This design was run with a modified .lib file in place of the original IHP SG13G2 PDK's. Gate delays, capacitances and power were changed (see the excerpt below), so these are not the results of the original IHP SG13G2. The PDK's .lef, .gds and wire RC files are unchanged.

## src/rtl/serial_tx4_if.sv

```systemverilog
// rtl/serial_tx4_if.sv - word handshake between a producer and serial_tx4
//
// Purpose: groups the valid/ready word offer into one bundle.
// Signals:
//   in_valid  producer offers a word
//   in_data   DATA_W-bit word to serialize
//   in_left   direction sampled with the word (0 = right/LSB first, 1 = left/MSB first)
//   in_ready  consumer can accept a word
// Modports: master = producer side, slave = serial_tx4 side.
interface serial_tx4_if #(
  parameter int DATA_W = 4
);
  logic              in_valid;
  logic [DATA_W-1:0] in_data;
  logic              in_left;
  logic              in_ready;

  modport master (output in_valid, output in_data, output in_left, input in_ready);
  modport slave  (input in_valid, input in_data, input in_left, output in_ready);
endinterface

```

## src/rtl/serial_tx4.sv

```systemverilog
// rtl/serial_tx4.sv - parallel-to-serial sequencer feeding a 4-bit universal shift register
//
// Purpose: accepts a DATA_W-bit word and replays it one bit per cycle on the
// serial-entry side of a downstream shift register (sr/ir or sl/il), so that
// after the last strobe the register holds exactly the accepted word.
// Optional feature: define SERIAL_TX_CLEAR_EN to add a one-cycle CLR state
// that pulses cl before every transfer.
// Ports:
//   clk, rst_n  clock, asynchronous active-low reset
//   in_if       slave side of the word handshake (in_valid/in_data/in_left/in_ready)
//   flush       synchronous abort back to IDLE, no done
//   cl          clear strobe to the downstream register
//   sr, ir      right-shift strobe and serial bit entering the register MSB
//   sl, il      left-shift strobe and serial bit entering the register LSB
//   busy        transfer in progress
//   done        one-cycle registered pulse after the last shift
module serial_tx4 #(
  parameter int DATA_W = 4
) (
  input  logic         clk,
  input  logic         rst_n,
  serial_tx4_if.slave  in_if,
  input  logic         flush,
  output logic         cl,
  output logic         sr,
  output logic         ir,
  output logic         sl,
  output logic         il,
  output logic         busy,
  output logic         done
);

  localparam int CNT_W = $clog2(DATA_W);
  localparam logic [CNT_W-1:0] LAST = CNT_W'(DATA_W - 1);

`ifdef SERIAL_TX_CLEAR_EN
  typedef enum logic [1:0] {S_IDLE, S_CLR, S_SHIFT} state_t;
`else
  typedef enum logic [1:0] {S_IDLE, S_SHIFT} state_t;
`endif

  state_t            state, state_nx;
  logic [DATA_W-1:0] shreg;
  logic [CNT_W-1:0]  cnt;
  logic              left;
  logic              done_nx;
  logic              ld;
  logic              shift_en;

  always_ff @(posedge clk or negedge rst_n) begin
    if (!rst_n) begin
      state <= S_IDLE;
      shreg <= '0;
      cnt   <= '0;
      left  <= 1'b0;
      done  <= 1'b0;
    end else begin
      state <= state_nx;
      done  <= done_nx;
      if (ld) begin
        shreg <= in_if.in_data;
        left  <= in_if.in_left;
        cnt   <= '0;
      end else if (shift_en) begin
        // The bit just presented leaves the buffer; the next one moves to the exit end.
        shreg <= left ? (shreg << 1) : (shreg >> 1);
        cnt   <= cnt + 1'b1;
      end
    end
  end

  always_comb begin
    state_nx = state;
    done_nx  = 1'b0;
    ld       = 1'b0;
    shift_en = 1'b0;
    if (flush) begin
      // Abort wins over everything, including an offer made while idle.
      state_nx = S_IDLE;
    end else begin
      case (state)
        S_IDLE: begin
          if (in_if.in_valid) begin
            ld = 1'b1;
`ifdef SERIAL_TX_CLEAR_EN
            state_nx = S_CLR;
`else
            state_nx = S_SHIFT;
`endif
          end
        end
`ifdef SERIAL_TX_CLEAR_EN
        S_CLR: state_nx = S_SHIFT;
`endif
        S_SHIFT: begin
          shift_en = 1'b1;
          if (cnt == LAST) begin
            state_nx = S_IDLE;
            done_nx  = 1'b1;
          end
        end
        default: state_nx = S_IDLE;
      endcase
    end
  end

  // Outputs come from registered state only; the serial bits are gated by their strobe.
  assign in_if.in_ready = (state == S_IDLE);
  assign busy           = (state != S_IDLE);
  assign sr             = (state == S_SHIFT) && !left;
  assign sl             = (state == S_SHIFT) && left;
  assign ir             = sr & shreg[0];
  assign il             = sl & shreg[DATA_W-1];
`ifdef SERIAL_TX_CLEAR_EN
  assign cl             = (state == S_CLR);
`else
  assign cl             = 1'b0;
`endif

endmodule

```

## src/flat_wrapper.sv

```systemverilog
// flat-port wrapper written by rule: the top's interface ports become plain ports
module serial_tx4_flat 
#(
  parameter int DATA_W = 4
)
  (clk, rst_n, flush, cl, sr, ir, sl, il, busy, done, in_if_in_valid, in_if_in_data, in_if_in_left, in_if_in_ready);
  serial_tx4_if #(.DATA_W(DATA_W)) in_if_i ();
  input  logic clk;
  input  logic rst_n;
  input  logic flush;
  output logic cl;
  output logic sr;
  output logic ir;
  output logic sl;
  output logic il;
  output logic busy;
  output logic done;
  input wire logic [$bits(in_if_i.in_valid)-1:0] in_if_in_valid;
  input wire logic [$bits(in_if_i.in_data)-1:0] in_if_in_data;
  input wire logic [$bits(in_if_i.in_left)-1:0] in_if_in_left;
  output wire logic [$bits(in_if_i.in_ready)-1:0] in_if_in_ready;
  assign in_if_i.in_valid = in_if_in_valid;
  assign in_if_i.in_data = in_if_in_data;
  assign in_if_i.in_left = in_if_in_left;
  assign in_if_in_ready = in_if_i.in_ready;
  serial_tx4 #(.DATA_W(DATA_W)) u_core (.clk(clk), .rst_n(rst_n), .in_if(in_if_i), .flush(flush), .cl(cl), .sr(sr), .ir(ir), .sl(sl), .il(il), .busy(busy), .done(done));
endmodule
```

## config.mk

```make
export PLATFORM = ihp-sg13g2
export DESIGN_NAME = serial_tx4_flat
export DESIGN_NICKNAME = d
export VERILOG_FILES = /design/src/rtl/serial_tx4_if.sv /design/src/rtl/serial_tx4.sv /design/src/flat_wrapper.sv
export SDC_FILE = /design/constraint.sdc
export NUM_CORES = 1
export LEC_CHECK = 0
export BUFFER_PORTS_ARGS = -buffer_cell sg13g2_buf_2
export CAP_MARGIN = 20
export CORE_AREA = 17 17 80 83
export DETAILED_ROUTE_END_ITERATION = 6
export DIE_AREA = 0 0 97 100
export GPL_TIMING_DRIVEN = 0
export LIB_FILES = /design/modified/sg13g2_stdcell_typ_1p20V_25C.lib
export PLACE_DENSITY = 0.52
export SLEW_MARGIN = 20
export SYNTH_ARGS = -nofsm -noshare
export SYNTH_HDL_FRONTEND = slang
export SYNTH_SLANG_ARGS = --single-unit
export TNS_END_PERCENT = 50
```

## constraint.sdc

```tcl
create_clock -name clk -period 0.9 [get_ports clk]
set_input_delay 0.045 -clock clk [delete_from_list [all_inputs] [get_ports clk]]
set_output_delay 0.045 -clock clk [all_outputs]
set_load 0.01 [all_outputs]
```

## ihp-sg13g2_excerpts/config.mk

```make
# Some lines of ihp-sg13g2/config.mk
# A value set with ?= is a default, which the design's own settings replace.
export DONT_USE_CELLS += \
sg13g2_lgcp_1 \
sg13g2_sighold \
sg13g2_slgcp_1 \
sg13g2_dfrbp_2
export CORE_MARGIN ?= 17.5
export PLACE_DENSITY ?= 0.65
export MIN_ROUTING_LAYER    ?= Metal2
export MAX_ROUTING_LAYER    ?= Metal5
```

## ihp-sg13g2_excerpts/tech.lef

```lef
# Some lines of ihp-sg13g2/lef/sg13g2_tech.lef
LAYER Metal2
  TYPE ROUTING ;
  DIRECTION VERTICAL ;
  PITCH 0.48 ;
  WIDTH 0.20 ;
END Metal2
LAYER Metal3
  TYPE ROUTING ;
  DIRECTION HORIZONTAL ;
  PITCH 0.42 ;
  WIDTH 0.20 ;
END Metal3
LAYER Metal4
  TYPE ROUTING ;
  DIRECTION VERTICAL ;
  PITCH 0.48 ;
  WIDTH 0.20 ;
END Metal4
LAYER Metal5
  TYPE ROUTING ;
  DIRECTION HORIZONTAL ;
  PITCH 0.42 ;
  WIDTH 0.20 ;
END Metal5
# Some lines of ihp-sg13g2/lef/sg13g2_stdcell.lef
SITE CoreSite
  CLASS CORE ;
  SIZE 0.48 BY 3.78 ;
END CoreSite
```

## ihp-sg13g2_excerpts/setRC.tcl

```tcl
# Some lines of ihp-sg13g2/setRC.tcl
# Resistance in kohm and capacitance in pF, per um of wire. Final timing uses extracted values instead.
set_layer_rc -layer Metal2 -resistance 2.53519E-03 -capacitance 1.69121E-04
set_layer_rc -layer Metal3 -resistance 1.54329E-03 -capacitance 1.82832E-04
set_layer_rc -layer Metal4 -resistance 6.31424E-04 -capacitance 1.66454E-04
set_layer_rc -layer Metal5 -resistance 6.84051E-04 -capacitance 8.57431E-05
set_wire_rc -signal -resistance 2.07259E-03 -capacitance 1.73072E-04
set_wire_rc -clock -resistance 2.48603E-03 -capacitance 1.44812E-04
```

## ihp-sg13g2_excerpts/modified/cells.lib

```liberty
/* modified .lib (not the original values) */
/* Excerpt of the modified library that the flow read. It holds, for a selection of cell families,
   the type with the most total area after synthesis of the first run. It also covers part of the
   worst setup path after synthesis of the first run. Delay tables are given for some arcs of that
   path, cut to the rows and columns near its slews and loads. Further tables are examples, with
   their first few index points only. Other cells, attributes and tables are omitted. */
/* /design/modified/sg13g2_stdcell_typ_1p20V_25C.lib (modified) */
library (sg13g2_stdcell_typ_1p20V_25C) {
  delay_model : table_lookup;
  capacitive_load_unit (1,pf);
  leakage_power_unit : "1pW";
  time_unit : "1ns";
  voltage_unit : "1V";
  nom_voltage : 1.2;
  power_lut_template (POWER_7x7ds1) {
    variable_1 : input_transition_time;
    variable_2 : total_output_net_capacitance;
  }
  lu_table_template (TIMING_DELAY_7x7ds1) {
    variable_1 : input_net_transition;
    variable_2 : total_output_net_capacitance;
  }
  power_lut_template (passive_POWER_7x1ds1) {
    variable_1 : input_transition_time;
  }
  cell (sg13g2_a21oi_1) {
    area : 9.072;
    cell_leakage_power : 72.1205;
    pin (Y) {
      direction : "output";
      function : "!((A1*A2)+B1)";
      max_capacitance : 0.3;
      timing () {
        related_pin : "A1";
        timing_sense : negative_unate;
        timing_type : combinational;
        cell_rise (TIMING_DELAY_7x7ds1) {
          index_1 ("0.0186, 0.0966, 0.174");
          index_2 ("0.001, 0.0234");
          values ( \
            "0.0586378, 0.223379", \
            "0.0908097, 0.263952", \
            "0.108421, 0.298065" \
          );
        }
      }
      internal_power () {
        related_pin : "B1";
        rise_power (POWER_7x7ds1) {
          index_1 ("0.0186, 0.0966");
          index_2 ("0.001, 0.0234");
          values ( \
            "0.00260164, 0.00312072", \
            "0.00253268, 0.00283201" \
          );
        }
      }
    }
    pin (A1) {
      direction : "input";
      capacitance : 0.00201933;
    }
    pin (A2) {
      direction : "input";
      capacitance : 0.00204316;
    }
    pin (B1) {
      direction : "input";
      capacitance : 0.00192845;
    }
  }
  cell (sg13g2_and2_1) {
    area : 9.072;
    cell_leakage_power : 50.9157;
    pin (X) {
      direction : "output";
      function : "(A*B)";
      max_capacitance : 0.3;
      timing () {
        related_pin : "A";
        timing_sense : positive_unate;
        timing_type : combinational;
        cell_rise (TIMING_DELAY_7x7ds1) {
          index_1 ("0.0186, 0.0966, 0.174");
          index_2 ("0.001, 0.0234");
          values ( \
            "0.121324, 0.2472", \
            "0.180232, 0.307888", \
            "0.218888, 0.348057" \
          );
        }
      }
    }
    pin (A) {
      direction : "input";
      capacitance : 0.00241543;
    }
    pin (B) {
      direction : "input";
      capacitance : 0.00240931;
    }
  }
  cell (sg13g2_buf_2) {
    area : 9.072;
    cell_leakage_power : 74.4334;
    pin (X) {
      direction : "output";
      function : "A";
      max_capacitance : 0.6;
      timing () {
        related_pin : "A";
        timing_sense : positive_unate;
        timing_type : combinational;
        cell_rise (TIMING_DELAY_7x7ds1) {
          index_1 ("0.0186, 0.0966, 0.174");
          index_2 ("0.001, 0.0468");
          values ( \
            "0.0605538, 0.136298", \
            "0.100989, 0.177901", \
            "0.127152, 0.205663" \
          );
        }
      }
    }
    pin (A) {
      direction : "input";
      capacitance : 0.00199064;
    }
  }
  cell (sg13g2_dfrbpq_1) {
    area : 48.9888;
    cell_leakage_power : 357.361;
    pin (Q) {
      direction : "output";
      function : "IQ";
      max_capacitance : 0.3;
      timing () {
        related_pin : "CLK";
        timing_sense : non_unate;
        timing_type : rising_edge;
        cell_rise (TIMING_DELAY_7x7ds1) {
          index_1 ("0.0186, 0.0966, 0.174");
          index_2 ("0.0234, 0.039");
          values ( \
            "0.290238, 0.346982", \
            "0.34021, 0.397106", \
            "0.373677, 0.430559" \
          );
        }
      }
    }
    pin (CLK) {
      direction : "input";
      capacitance : 0.00216035;
      internal_power () {
        rise_power (passive_POWER_7x1ds1) {
          index_1 ("0.0186, 0.0966, 0.174");
          values ( \
            "0.0182272, 0.0175898, 0.0176334" \
          );
        }
      }
    }
    pin (D) {
      direction : "input";
      capacitance : 0.0011073;
    }
    pin (RESET_B) {
      direction : "input";
      capacitance : 0.00396759;
    }
    ff (IQ,IQN) {
      clear : "RESET_B'";
      clocked_on : "CLK";
      next_state : "D";
    }
  }
  cell (sg13g2_inv_1) {
    area : 5.4432;
    cell_leakage_power : 45.9923;
    pin (Y) {
      direction : "output";
      function : "!(A)";
      max_capacitance : 0.3;
      timing () {
        related_pin : "A";
        timing_sense : negative_unate;
        timing_type : combinational;
        cell_rise (TIMING_DELAY_7x7ds1) {
          index_1 ("0.0186, 0.0966");
          index_2 ("0.001, 0.0234, 0.039");
          values ( \
            "0.0224155, 0.0925376, 0.139669", \
            "0.0434184, 0.138843, 0.187853" \
          );
        }
      }
    }
    pin (A) {
      direction : "input";
      capacitance : 0.00243733;
    }
  }
  cell (sg13g2_mux2_2) {
    area : 19.9584;
    cell_leakage_power : 123.717;
    pin (X) {
      direction : "output";
      function : "(!S*A0)+(S*A1)";
      max_capacitance : 0.6;
      timing () {
        related_pin : "A1";
        timing_sense : positive_unate;
        timing_type : combinational;
        cell_fall (TIMING_DELAY_7x7ds1) {
          index_1 ("0.0186, 0.0966, 0.174");
          index_2 ("0.001, 0.0468");
          values ( \
            "0.173304, 0.304303", \
            "0.222444, 0.35396", \
            "0.263465, 0.397982" \
          );
        }
      }
    }
    pin (A0) {
      direction : "input";
      capacitance : 0.00238399;
    }
    pin (A1) {
      direction : "input";
      capacitance : 0.00247273;
    }
    pin (S) {
      direction : "input";
      capacitance : 0.00433627;
    }
  }
  cell (sg13g2_nand3b_1) {
    area : 12.7008;
    cell_leakage_power : 94.1668;
    pin (Y) {
      direction : "output";
      function : "!(!A_N*B*C)";
      max_capacitance : 0.3;
      timing () {
        related_pin : "A_N";
        timing_sense : positive_unate;
        timing_type : combinational;
        cell_rise (TIMING_DELAY_7x7ds1) {
          index_1 ("0.0186, 0.0966, 0.174");
          index_2 ("0.001, 0.0234");
          values ( \
            "0.0779692, 0.16969", \
            "0.125453, 0.218072", \
            "0.155608, 0.248855" \
          );
        }
      }
    }
    pin (A_N) {
      direction : "input";
      capacitance : 0.00188918;
    }
    pin (B) {
      direction : "input";
      capacitance : 0.00252713;
    }
    pin (C) {
      direction : "input";
      capacitance : 0.00254136;
    }
  }
  cell (sg13g2_nor2_2) {
    area : 10.8864;
    pin (Y) {
      direction : "output";
      function : "!(A+B)";
      max_capacitance : 0.3;
      timing () {
        related_pin : "B";
        timing_sense : negative_unate;
        timing_type : combinational;
        cell_fall (TIMING_DELAY_7x7ds1) {
          index_1 ("0.0966, 0.174, 0.3294, 0.6408");
          index_2 ("0.001, 0.0234");
          values ( \
            "0.055632, 0.125352", \
            "0.0699578, 0.162524", \
            "0.0872323, 0.21651", \
            "0.109108, 0.291671" \
          );
        }
      }
    }
    pin (A) {
      direction : "input";
      capacitance : 0.00516495;
    }
    pin (B) {
      direction : "input";
      capacitance : 0.00498784;
    }
  }
  cell (sg13g2_nor2b_1) {
    area : 9.072;
    cell_leakage_power : 52.1032;
    pin (Y) {
      direction : "output";
      function : "!(A+!B_N)";
      max_capacitance : 0.3;
      internal_power () {
        related_pin : "B_N";
        rise_power (POWER_7x7ds1) {
          index_1 ("0.0186, 0.0966");
          index_2 ("0.001, 0.0234");
          values ( \
            "0.00633047, 0.00657314", \
            "0.00618592, 0.00649654" \
          );
        }
      }
    }
    pin (A) {
      direction : "input";
      capacitance : 0.0026019;
    }
    pin (B_N) {
      direction : "input";
      capacitance : 0.00201668;
    }
  }
  cell (sg13g2_o21ai_1) {
    area : 9.072;
    cell_leakage_power : 74.7176;
    pin (Y) {
      direction : "output";
      function : "!((A1+A2)*B1)";
      max_capacitance : 0.3;
      timing () {
        related_pin : "A1";
        timing_sense : negative_unate;
        timing_type : combinational;
        cell_rise (TIMING_DELAY_7x7ds1) {
          index_1 ("0.0186, 0.0966, 0.174");
          index_2 ("0.001, 0.0234");
          values ( \
            "0.082215, 0.275061", \
            "0.117278, 0.314919", \
            "0.140077, 0.349031" \
          );
        }
      }
    }
    pin (A1) {
      direction : "input";
      capacitance : 0.00225894;
    }
    pin (A2) {
      direction : "input";
      capacitance : 0.0022382;
    }
    pin (B1) {
      direction : "input";
      capacitance : 0.00215045;
    }
  }
  cell (sg13g2_or2_2) {
    area : 10.8864;
    cell_leakage_power : 65.5664;
    pin (X) {
      direction : "output";
      function : "(A+B)";
      max_capacitance : 0.6;
      timing () {
        related_pin : "B";
        timing_sense : positive_unate;
        timing_type : combinational;
        cell_fall (TIMING_DELAY_7x7ds1) {
          index_1 ("0.0186, 0.0966");
          index_2 ("0.001, 0.0468");
          values ( \
            "0.19647, 0.331587", \
            "0.255521, 0.391059" \
          );
        }
      }
    }
    pin (A) {
      direction : "input";
      capacitance : 0.00189119;
    }
    pin (B) {
      direction : "input";
      capacitance : 0.0017584;
    }
  }
  cell (sg13g2_tielo) {
    area : 7.2576;
    cell_leakage_power : 35.2873;
    pin (L_LO) {
      direction : "output";
      function : "0";
    }
  }
}
```

Results with the modified .lib:
======== Word-level counts from Yosys, hierarchy flattened ========
Cells that the tools add are included.
W data, S select, Z words.
word-level totals
  register bits ........................... 10
  input port bits ......................... 9
  output and inout port bits .............. 8
  logic and storage cells ................. 36
cells by class
  add/subtract/negate cells ............... 1
  equal/unequal tests ..................... 4
  multiplexer cells ....................... 17
  bitwise operators ....................... 2
  reductions and logical operators ........ 7
operators with widths
  kind                   number
  $mux W4                3
  $mux W2                5
  $mux W1                8
  $pmux W2 S2            1
  $reduce_bool A2 Y1     2
  $ne A3 B2 Y1 const B   1
  $ne A3 B3 Y1 const B   1
  $add A2 B1 Y2 const B  1
  $and A1 B1 Y1          2
  $eq A2 B1 Y1 const B   1
  $eq A2 B2 Y1 const B   1
  $logic_and A1 B1 Y1    2
  $logic_not A2 Y1       1
  $reduce_and A2 Y1      1
  $logic_not A1 Y1       1

======== Depth between registers and ports, before layout ========
Gate-level depths: netlist of the first run.
  depth in word-level cells ............... 5
  depth in mapped cells ................... 4
  gate-level depth less buffers ........... 3

======== Worst setup path before layout of the first run ========
OpenSTA, ideal clock, no wires.
  path kind ............................... flip-flop to flip-flop
  from .................................... reg u_core.state[0]
  to ...................................... reg u_core.cnt[0]
  library setup time ...................... 169 ps
  data arrival time ....................... 871 ps
  data required time ...................... 731 ps
  slack ................................... -140 ps
  stages on the path, launching flop included .. 4
  buffers on the path ..................... 0
  period minus slack after synthesis ...... 1040 ps
  cells stage by stage .................... dfrbpq_1 nor2_2 or2_2 mux2_2
on the way
  longest elaborated chain between the ends .. 4
  elaborated cells between the ends (all ways) .. 8
  those cells by class .................... eq/ne (1); mux (5); reduce/logical (2)
RTL lines
  what                                                            line              source
  start, declared                                                 serial_tx4.sv:42  state_t state, state_nx;
  start signal, assigned                                          serial_tx4.sv:58  state <= state_nx;
  $eq A2 B1 Y1 / $logic_not A2 Y1 (equally long branches)         serial_tx4.sv:81  case (state)
  $mux W1                                                         serial_tx4.sv:81
  $mux W1                                                         serial_tx4.sv:77  if (flush) begin
  $reduce_bool A2 Y1 (no line) / $mux W2 (equally long branches)  --
  end signal, assigned                                            serial_tx4.sv:67  cnt <= cnt + 1'b1;
  end, declared                                                   serial_tx4.sv:44  logic [CNT_W-1:0] cnt;
Parallel ways exist; a longest one is shown, timed or not.
A chain may end at the register's enable or synchronous reset.

======== Worst setup path after layout of the first run ========
  from .................................... reg u_core.state[0]
  to ...................................... reg u_core.shreg[0]
on the way
  longest elaborated chain between the ends .. 4
  elaborated cells between the ends (all ways) .. 8
  those cells by class .................... eq/ne (1); mux (5); reduce/logical (2)
RTL lines
  what                                                            line              source
  $eq A2 B1 Y1 / $logic_not A2 Y1 (equally long branches)         serial_tx4.sv:81
  $mux W1                                                         serial_tx4.sv:81
  $mux W1                                                         serial_tx4.sv:77
  $reduce_bool A2 Y1 (no line) / $mux W4 (equally long branches)  --
  end signal, assigned                                            serial_tx4.sv:61  shreg <= in_if.in_data;
  end signal, assigned                                            serial_tx4.sv:66  shreg <= left ? (shreg << 1) : (shreg >> 1);
  end, declared                                                   serial_tx4.sv:43  logic [DATA_W-1:0] shreg;
Parallel ways exist; a longest one is shown, timed or not.

======== The excerpt's cells in the synthesized netlist of the first run ========
instances and area
  cell             number  area (sq um)
  dfrbpq_1         9       440.9
  nor2b_1          5       45.4
  a21oi_1          4       36.3
  o21ai_1          4       36.3
  and2_1           3       27.2
  nand3b_1         2       25.4
  mux2_2           1       20.0
  inv_1            3       16.3
  nor2_2           1       10.9
  or2_2            1       10.9
  buf_2            1       9.1
  tielo            1       7.3
  other types (9)  15      150.6
  total            50      836.4

======== Slew, load and delay along the worst setup path after synthesis of the first run ========
OpenSTA, ideal clock, no wires.
launch
  path kind ............................... flip-flop to flip-flop
  clock arrival at the launching flip-flop .. 0.0000 ns
arcs
  cell      arc       transitions   input slew (ns)  fanout  load capacitance (pF)  cell delay (ns)
  dfrbpq_1  CLK -> Q  rise -> rise  0.0000           9       0.0318                 0.3090
  nor2_2    B -> Y    rise -> fall  0.1794           3       0.0059                 0.0913
  or2_2     B -> X    fall -> fall  0.0643           5       0.0108                 0.2599
  mux2_2    A1 -> X   fall -> fall  0.0774           1       0.0011                 0.2107
end of the path
  data arrival time ....................... 0.8709 ns
  data required time ...................... 0.7310 ns
  slack ................................... -0.1399 ns

Results with the modified .lib:
==> results of run 1 <==
layout by cell type, fill, tap and decap left out:
cell type	n
a21o_1	1
a21oi_1	4
a221oi_1	2
a22oi_1	1
and2_1	3
buf_1	10
buf_2	20
buf_8	1
dfrbpq_1	7
dfrbpq_2	2
inv_1	4
mux2_1	1
mux2_2	1
nand2b_1	1
nand3_1	1
nand3b_1	2
nor2_1	3
nor2_2	3
nor2b_1	5
nor3_1	2
o21ai_1	4
or2_2	1
tielo	1
sequential cells by signal, summed over array words and instances, names as in the netlist:
name	cells
u_core.state	1
u_core.done	1
u_core.shreg	4
u_core.left	1
u_core.cnt	2
cell usage after synthesis, drive strengths merged, types with 2 or more instances:
cell type  number  share of area, %
dfrbpq          9                53
mux2            2               4.6
and2            3               3.3
nor3            2               2.2
nor2b           5               5.4
a221oi          2               3.5
nand3b          2               3.0
o21ai           4               4.3
nor2            6               5.6
buf             2               2.0
inv             3               2.0
a21oi           4               4.3
report_power, final:
group / total (mW) / internal, mW / switching [mW]
Sequential: 1.06 / 1.03 / 0.0324
Combinational: 0.209 / 0.137 / 0.0715
Clock: 0.168 / 0.0910 / 0.0769
Total: 1.44 / 1.26 / 0.181
repair_timing:
action | CTS | global route
setup buffers | 6 | 2
gates resized for setup | 6 | 1
endpoints found under the setup margin | 11 | 12
pin swaps | 8 | 4
area by class of cell:
type / count / area, sq um / share of cell area, %
Multi-Input combinational cell: 35 / 362.9 / 32.57
Clock inverter: 1 / 5.443 / 0.4886
Sequential cell: 9 / 444.5 / 39.90
Tie cell: 1 / 7.258 / 0.6515
Clock buffer: 3 / 27.22 / 2.443
Timing Repair Buffer: 26 / 234.1 / 21.01
Buffer: 2 / 16.33 / 1.466
Inverter: 3 / 16.33 / 1.466
path summary, 6_finish.rpt:
check	from	end
min in group clk	in_if_in_data[1]	u_core.shreg[1]$_DFFE_PN0P_
hold reg to reg	u_core.shreg[2]$_DFFE_PN0P_	u_core.shreg[2]$_DFFE_PN0P_
setup reg to reg	u_core.state[0]$_DFFE_PN0P_	u_core.shreg[0]$_DFFE_PN0P_
setup / recovery	u_core.state[0]$_DFFE_PN0P_	u_core.shreg[0]$_DFFE_PN0P_
hold / removal	rst_n	u_core.state[0]$_DFFE_PN0P_
max in group asynchronous	rst_n	u_core.done$_DFF_PN0_
logic make-up (layout without fill, tap and decap cells):
group	count (synthesis)	after routing	synth area share, %
AND/OR/NAND/NOR	21	21	22.99
buffers and inverters	5	35	3.905
multiplexers	2	2	4.556
AO/OA/AOI/OAI	12	12	14.96
other	1	1	0.8677
flip-flops	9	9	52.71
per-layer routing:
layer | GRT usage [%] | vias up
Metal2 | 7.139 | 201
Metal1 | - | 236
Metal5 | 0 | -
Metal3 | 5.393 | 6
Metal4 | 0 | 0
critical path, cell delays in order (launching register included):
cell      delay [ns]
dfrbpq_2        0.26
buf_8           0.09
nor2_2          0.04
or2_2           0.25
buf_1           0.10
a21o_1          0.13
metrics by stage:
step | cells | util [%] | area [sq um] | TNS (ns) | worst slack [ns]
after detailed placement | 68 | 26.39 | 996.1 | -1.593 | -0.2655
final | 80 | 29.52 | 1114 | -0.8144 | -0.1161
after global routing | 80 | 29.52 | 1114 | -1.818 | -0.2080
after CTS | 78 | 29.09 | 1098 | -0.8781 | -0.1512
after floorplan | 50 | - | 838.3 | -0.2248 | -0.06863
after global placement | 65 | 25.82 | 974.3 | -0.7718 | -0.1644
==> flow_summary_export.csv, run 1 <==
group,metric,value,unit
status,outcome,"complete, but fails checks",
status,violations,"negative setup slack",
run,maxCapViolCount,0,
floorplan,n_tap_cell,0,
route,drt_iter0_markers,30,
global_routing,grt_start_max_net_pins,9,
critical_path,r2r_cells,5,
timing,rsz0062_at_grt,"true",
critical_path,worstPathArrival,1.03,ns
global_routing,grt_overflow_total,0,
route,metal3WireLength,981,um
pwr,power.density,1291,nW/um^2
critical_path,worstPathMaxFanout,6,
route,drt-pass1-iter-count,2,
logic_synthesis,synth-seq-cells,9,
logic_synthesis,syn_avg_cell_area,16.73,sq um
route,wl_per_cell,23.18,um
route,drcViolationCount,0,
worst_hold_path,hold_path_class,"primary input to async pin",
logic_synthesis,syn_nets,59,
global_routing,grt_pass1_vias,498,
floorplan,die_height,100,um
critical_path,required,0.91,ns
cells_and_area,drive_gt1_share,35.00,%
cells_and_area,diodes,0,
clock_tree,cts_root_buf,"buf_2",
logic_synthesis,ys_types,21,
logic_synthesis,ys_warn_count,1,
route,highest_layer,"Metal4",
floorplan,initial_core_util,22.16,%
route,drt-total-wl,1854,um
timing,finalSetupViolCount,9,
global_routing,antenna_found_initial,0,
floorplan,die_area,9700,sq um
timing,fin_ws,-0.1161,ns
clock_tree,cts_hold_buf,0,
floorplan,ios,17,
clock_tree,cts.sinks,9,
route,vias,443,
pwr,vdd_drop_max,4.156,mV
placed_design,port-buffer-count,15,
timing,relSlewSlack,91.30,%
timing,finalMaxSlewViolations,0,
timing,timing.final.hold_violations,0,
timing,clock.fmax,984.1,MHz
cells_and_area,nets,90,
timing,finalCritPeriodShare,112.9,%
critical_path,start_kind,"flop",
timing,drv_fanout,0,
route,detail-route-antenna-nets,0,
clock_tree,clkTransAtPathRegs,0.05,ns
timing,fin_skew,0.006200,ns
critical_path,critical_path_class,"flop to flop",
placed_design,gp_congestion,0.4574,
placed_design,place_hpwl,1359,um
global_routing,grt_pass1_wl,3175,um
logic_synthesis,ys.flop_type,"dfrbpq_1",
cells_and_area,final.fill_count,264,
logic_synthesis,syn_area,836.4,sq um
route,dr_wl_metal4,17,um
route,viasPerCell,5.538,
clock_tree,ctsHtreeMaxLevel,1,
critical_path,cp-end-kind,"flop",
timing,fin_crit,1.016,ns
clock_tree,clock_latency,0.16,ns
floorplan,rows,16,
global_routing,track_usage,3.076,%
clock_tree,clock_path_buffers,2,
route,drt-metal2-wl,855,um
clock_tree,cts_tree,"built",
logic_synthesis,yosysSeqAreaShare,52.71,%
clock_tree,cts_buffers,3,
critical_path,r2r_slack,-0.12,ns
timing,worst_slew_pin_slew,0.2183,ns
floorplan,die_w,97,um
logic_synthesis,syn-instance-count,50,
timing,fin_hold_ws,0.08165,ns
pwr,p_leak,102.9,nW
floorplan,core_area,3774,sq um
cells_and_area,area_growth,33.19,%
pwr,p_total,1.439,mW
(Power assumes the default switching activity.)
==> run 2: changes to the inputs <==
--- a/config.mk
+++ b/config.mk
@@ -8,6 +8,7 @@
 export BUFFER_PORTS_ARGS = -buffer_cell sg13g2_buf_2
 export CAP_MARGIN = 20
 export CORE_AREA = 17 17 80 83
+export CTS_BUF_LIST = sg13g2_buf_4 sg13g2_buf_8
 export DETAILED_ROUTE_END_ITERATION = 6
 export DIE_AREA = 0 0 97 100
 export GPL_TIMING_DRIVEN = 0
==> constraint.sdc (replaced) <==
create_clock -name clk -period 0.9 [get_ports clk]
set_input_delay 0.045 -clock clk [delete_from_list [all_inputs] [get_ports clk]]
set_output_delay 0.045 -clock clk [all_outputs]
set_load 0.02 [all_outputs]
Results with the modified .lib:
==> run 2 against run 1 <==
The flow still finishes with violations (negative setup slack). Final cell count increased by 5.0%. First-iteration DRC count is 60% lower. Via count rose by 1.4%. Largest power group unchanged. Highest routed layer unchanged.
==> flow_summary_export.csv, run 2 (synthesis results as in run 1) <==
group,metric,value,unit
timing,fin_skew,0.004992,ns
critical_path,critical_path_class,"flop to output pin",
timing,fin_ws,-0.1426,ns
cells_and_area,diodes,0,
placed_design,post-place-ws,-0.2869,ns
cells_and_area,largest_register_ffs,4,
critical_path,r2r_slack,-0.13,ns
floorplan,die_area,9700,sq um
floorplan,core_area,3774,sq um
status,violations,"negative setup slack",
placed_design,gp_congestion,0.4952,
critical_path,worstPathArrival,1.00,ns
pwr,power.density,1290,nW/um^2
critical_path,worstReg2RegStart,"u_core.state[0]$_DFFE_PN0P_",
worst_hold_path,hold_path_class,"primary input to async pin",
route,dr_wl_metal4,27,um
pwr,p_int,1.364,mW
pwr,p_switching,0.1991,mW
cells_and_area,largest-register,"u_core.shreg",
placed_design,port-buffer-count,15,
global_routing,grt_overflow_total,0,
route,drt-pass1-iter-count,4,
cells_and_area,layout_commonest_cell,"buf_2",
global_routing,antenna_found_initial,0,
floorplan,die_height,100,um
timing,finalSetupViolCount,11,
pwr,netSwitchingFraction,12.73,%
placed_design,place_hpwl,1363,um
timing,timing.final.hold_violations,0,
critical_path,r2r_cells,4,
timing,finalCritPeriodShare,115.8,%
pwr,clockPowerShare,15.7,%
floorplan,ios,17,
route,wl_per_cell,22.51,um
route,drt-metal2-wl,1066,um
route,highest_layer,"Metal4",
route,vias,449,
pwr,vdd_drop_max,5.158,mV
clock_tree,cts_tree,"built",
pwr,p_comb_share,16.1,%
cells_and_area,top_regs,"u_core.shreg: 4 flops, u_core.cnt: 2 flops",
route,drt-total-wl,1891,um
clock_tree,clock_latency,0.18,ns
route,drt_iter0_markers,12,
clock_tree,ctsHtreeMaxLevel,1,
global_routing,grt_pass1_wl,2916,um
timing,fin_hold_ws,0.07054,ns
cells_and_area,layout_common_cells,"15 x buf_2, 13 x buf_1, 7 x dfrbpq_1",
clock_tree,cts.sinks,9,
clock_tree,cts_buffers,3,
timing,clock.fmax,959.2,MHz
critical_path,required,0.85,ns
route,detail-route-antenna-nets,0,
route,metal3WireLength,797,um
timing,drv_fanout,0,
route,drcViolationCount,0,
cells_and_area,drive_gt1_share,39.29,%
pwr,pwr-share-seq,68.2,%
pwr,p_leak,99.33,nW
status,outcome,"complete, but fails checks",
cells_and_area,multi_input_area,368.3,sq um
run,maxCapViolCount,0,
pwr,p_total,1.563,mW
global_routing,grt_pass1_vias,478,
critical_path,worstPathMaxFanout,7,
floorplan,rows,16,
clock_tree,cts_root_buf,"buf_4",
critical_path,cp-end-kind,"output pin",
clock_tree,clock_path_buffers,2,
cells_and_area,regArea,444.5,sq um
timing,worst_slew_pin_slew,0.2151,ns
timing,finalMaxSlewViolations,0,
timing,rsz0062_at_grt,"true",
timing,fin_crit,1.043,ns
cells_and_area,nets,94,
timing,relSlewSlack,91.42,%
cells_and_area,final.fill_count,260,
clock_tree,clkTransAtPathRegs,0.04,ns
cells_and_area,area_growth,44.90,%
floorplan,die_w,97,um
global_routing,grt_start_max_net_pins,9,
critical_path,start_kind,"flop",
global_routing,track_usage,2.942,%
route,viasPerCell,5.345,
floorplan,initial_core_util,22.16,%
floorplan,n_tap_cell,0,
critical_path,reg2reg_to,"u_core.shreg[2]$_DFFE_PN0P_",
run 2: layer usage:
layer,GRT usage (%),up-vias
Metal1,-,246
Metal2,7.672,197
Metal3,4.558,6
Metal4,0,0
Metal5,0,-
run 2: timing repair:
item | 4_1_cts | 5_1_grt
pin swaps | 6 | 3
resized for setup | 8 | 2
setup buffers | 11 | 1
endpoints found under the setup margin | 11 | 12
hold buffers | 0 | 0
run 2: area by class of cell:
class	instances	share of cell area (%)
Buffer	2	1.347
Clock buffer	3	3.593
Sequential cell	9	36.68
Timing Repair Buffer	30	25.45
Clock inverter	1	0.4491
Multi-Input combinational cell	35	30.39
Inverter	3	1.497
Tie cell	1	0.5988
run 2: worst max-delay path by stage:
stage | from | depth (start not counted) | end
floorplan | u_core.state[0]$_DFFE_PN0P_ | 3 | u_core.cnt[0]$_DFFE_PN0P_
detailed placement | u_core.state[0]$_DFFE_PN0P_ | 4 | u_core.shreg[2]$_DFFE_PN0P_
finish | u_core.state[0]$_DFFE_PN0P_ | 4 | il
global route | u_core.state[0]$_DFFE_PN0P_ | 4 | il
global placement | u_core.state[0]$_DFFE_PN0P_ | 3 | u_core.shreg[2]$_DFFE_PN0P_
CTS | u_core.state[0]$_DFFE_PN0P_ | 4 | il
run 2: power groups by stage:
stage	clock (mW)	combinational [mW]	sequential, mW
4_1_cts	0.250	0.239	1.07
3_5_place_dp	0	0.187	1.08
6_report	0.245	0.252	1.07
5_1_grt	0.275	0.272	1.07
3_3_place_gp	0	0.176	1.08
2_1_floorplan	0	0.125	1.07
run 2: critical path, stage by stage (launching register included):
cell	delay, ns
dfrbpq_2	0.25
buf_8	0.09
and2_2	0.19
and2_2	0.20
buf_8	0.09
run 2: per-stage QoR:
stage / utilization [%] / std cells / TNS [ns] / cell area [sq um]
2_1_floorplan: - / 50 / -0.5750 / 849.1
3_3_place_gp: 26.11 / 65 / -0.8998 / 985.2
3_5_place_dp: 26.68 / 68 / -1.704 / 1007
4_1_cts: 31.49 / 83 / -1.024 / 1188
5_1_grt: 32.12 / 84 / -1.858 / 1212
6_report: 32.12 / 84 / -1.076 / 1212
==> run 3: changes to the inputs <==
--- a/config.mk
+++ b/config.mk
@@ -13,7 +13,6 @@
 export DIE_AREA = 0 0 97 100
 export GPL_TIMING_DRIVEN = 0
 export LIB_FILES = /design/modified/sg13g2_stdcell_typ_1p20V_25C.lib
-export PLACE_DENSITY = 0.52
 export SLEW_MARGIN = 20
 export SYNTH_ARGS = -nofsm -noshare
 export SYNTH_HDL_FRONTEND = slang
Results with the modified .lib:
==> run 3 against run 2 <==
The run still ends with negative setup slack unresolved. Critical path depth stayed put. Clock power hardly changed. Core utilization is 0.62 points lower. Critical path type unchanged.
==> flow_summary_export.csv, run 3 (synthesis results as in run 1) <==
group,metric,value,unit
status,violations,"negative setup slack",
floorplan,rows,16,
global_routing,grt_start_max_net_pins,9,
clock_tree,cts_tree,"built",
timing,worst_slew_pin_slew,0.2136,ns
critical_path,critical_path.max_stage_delay,0.25,ns
floorplan,ios,17,
route,detail-route-antenna-nets,0,
floorplan,initial_core_util,22.16,%
route,drcViolationCount,0,
critical_path,critical_path_class,"flop to output pin",
route,wl_per_cell,23.61,um
route,drt_iter0_markers,38,
route,drt-total-wl,1936,um
timing,finalSetupViolCount,10,
clock_tree,cts_buffers,3,
clock_tree,cts_root_buf,"buf_4",
timing,timing.final.hold_violations,0,
critical_path,critPathTopFamily,"simple AND/OR/NAND/NOR gates",
clock_tree,clkTransAtPathRegs,0.04,ns
critical_path,crit_chain,"buf_8 > and2_2 > and2_2 > buf_8",
pwr,p_int,1.358,mW
critical_path,start_kind,"flop",
pwr,p_total,1.559,mW
cells_and_area,diodes,0,
floorplan,die_height,100,um
timing,fin_ws,-0.1525,ns
pwr,pwr-share-seq,68.0,%
route,vias,441,
pwr,netSwitchingFraction,12.89,%
cells_and_area,layout_commonest_cell,"buf_2",
timing,drv_fanout,0,
pwr,vdd_drop_max,12.18,mV
cells_and_area,nets,92,
cells_and_area,top_regs,"u_core.shreg: 4 flops, u_core.cnt: 2 flops",
placed_design,place_hpwl,1380,um
placed_design,gp_congestion,0.4700,
cells_and_area,instances_no_fill,82,
clock_tree,ctsHtreeMaxLevel,1,
clock_tree,clock_latency,0.18,ns
timing,relSlewSlack,91.48,%
floorplan,n_tap_cell,0,
cells_and_area,largest_register_ffs,4,
cells_and_area,area_growth,42.08,%
critical_path,critical_path.slowest_cell,"dfrbpq_2",
clock_tree,cts.sinks,9,
cells_and_area,layout_common_cells,"16 x buf_2, 11 x buf_1, 7 x dfrbpq_1",
timing,fin_skew,0.004675,ns
pwr,power.density,1312,nW/um^2
pwr,p_switching,0.2010,mW
critical_path,path_buf_inv,2,
clock_tree,clock_path_buffers,2,
pwr,p_comb_share,16.0,%
clock_tree,cts_hold_buf,0,
run,maxCapViolCount,0,
global_routing,track_usage,3.232,%
critical_path,r2r_slack,-0.13,ns
floorplan,die_area,9700,sq um
route,drt-pass1-iter-count,3,
floorplan,die_w,97,um
timing,finalMaxSlewViolations,0,
timing,rsz0062_at_grt,"true",
status,outcome,"complete, but fails checks",
global_routing,grt_pass1_vias,466,
cells_and_area,drive_gt1_share,41.46,%
route,viasPerCell,5.378,
timing,clock.fmax,950.1,MHz
global_routing,grt_overflow_total,0,
global_routing,antenna_found_initial,0,
pwr,clockPowerShare,15.9,%
critical_path,required,0.85,ns
critical_path,worstPathMaxFanout,7,
global_routing,grt_pass1_wl,3196,um
timing,fin_crit,1.052,ns
cells_and_area,largest-register,"u_core.shreg",
placed_design,port-buffer-count,15,
worst_hold_path,hold_path_class,"primary input to async pin",
critical_path,cp-end-kind,"output pin",
floorplan,core_area,3774,sq um
critical_path,worstPathArrival,1.01,ns
timing,finalCritPeriodShare,116.9,%
pwr,p_leak,100.0,nW
placed_design,place_inst,68,
run 3: changes by cell type in the layout (fill, tap and decap cells not counted):
cell,delta
buf_1,-2
buf_2,+1
buf_8,-1
nand2b_1,-1
nand2b_2,+1
run 3: metal layers:
metal	track usage (%)	part of all wire (%)	routed length (um)
Metal4	0	0.67	13
Metal5	0	0	0
Metal2	8.205	53	1029
Metal3	5.165	46	893
run 3: final cells by class:
| cell class | count | area, sq um |
|---|---|---|
| fillers | 265 | 2586 |
| plain buffers | 2 | 16.33 |
| clock buffers | 3 | 43.55 |
| inverters | 3 | 18.14 |
| multi-input cells | 35 | 373.8 |
| clock inverters | 1 | 5.443 |
| tie cells | 1 | 7.258 |
| repair buffers | 28 | 279.4 |
| flip-flops and latches | 9 | 444.5 |
run 3: power by group through the flow:
stage / combinational (mW) / sequential [mW] / clock (mW)
2_1_floorplan: 0.125 / 1.07 / 0
3_3_place_gp: 0.176 / 1.08 / 0
3_5_place_dp: 0.188 / 1.07 / 0
4_1_cts: 0.244 / 1.06 / 0.250
5_1_grt: 0.275 / 1.07 / 0.282
6_report: 0.250 / 1.06 / 0.248
run 3: final timing paths:
path | cells after the start | endpoint | startpoint
worst max-delay path | 4 | il | u_core.state[0]$_DFFE_PN0P_
min in group clk | 3 | u_core.shreg[2]$_DFFE_PN0P_ | in_if_in_data[2]
worst min register to register | 2 | u_core.shreg[3]$_DFFE_PN0P_ | u_core.shreg[3]$_DFFE_PN0P_
worst max register to register | 5 | u_core.shreg[0]$_DFFE_PN0P_ | u_core.state[0]$_DFFE_PN0P_
max in group asynchronous | 2 | u_core.shreg[3]$_DFFE_PN0P_ | rst_n
worst min-delay path | 1 | u_core.state[0]$_DFFE_PN0P_ | rst_n
run 3: metrics by stage:
step | instance area, sq um | TNS (ns) | hold slack (ns) | util (%) | setup WS (ns)
6_report | 1188 | -1.039 | 0.08281 | 31.49 | -0.1525
5_1_grt | 1188 | -1.723 | 0.07316 | 31.49 | -0.2122
4_1_cts | 1176 | -1.145 | 0.08606 | 31.15 | -0.1609
3_5_place_dp | 1007 | -1.666 | 0.2694 | 26.68 | -0.2620
3_3_place_gp | 985.2 | -0.7611 | 0.3003 | 26.11 | -0.1449
2_1_floorplan | 849.1 | -0.5750 | 0.1721 | - | -0.1070
run 3: worst register-to-register path, stage by stage, from the launching register on:
cell,delay [ns]
dfrbpq_2,0.25
buf_8,0.09
nor2_2,0.05
or2_2,0.27
buf_1,0.10
a21o_1,0.13
run 3: repair_timing:
action / CTS / global route
setup endpoints to repair: 11 / 10
pin swaps: 7 / 3
resized for setup: 7 / 1
setup buffers: 9 / 1
endpoints found under the hold margin: 0 / 0
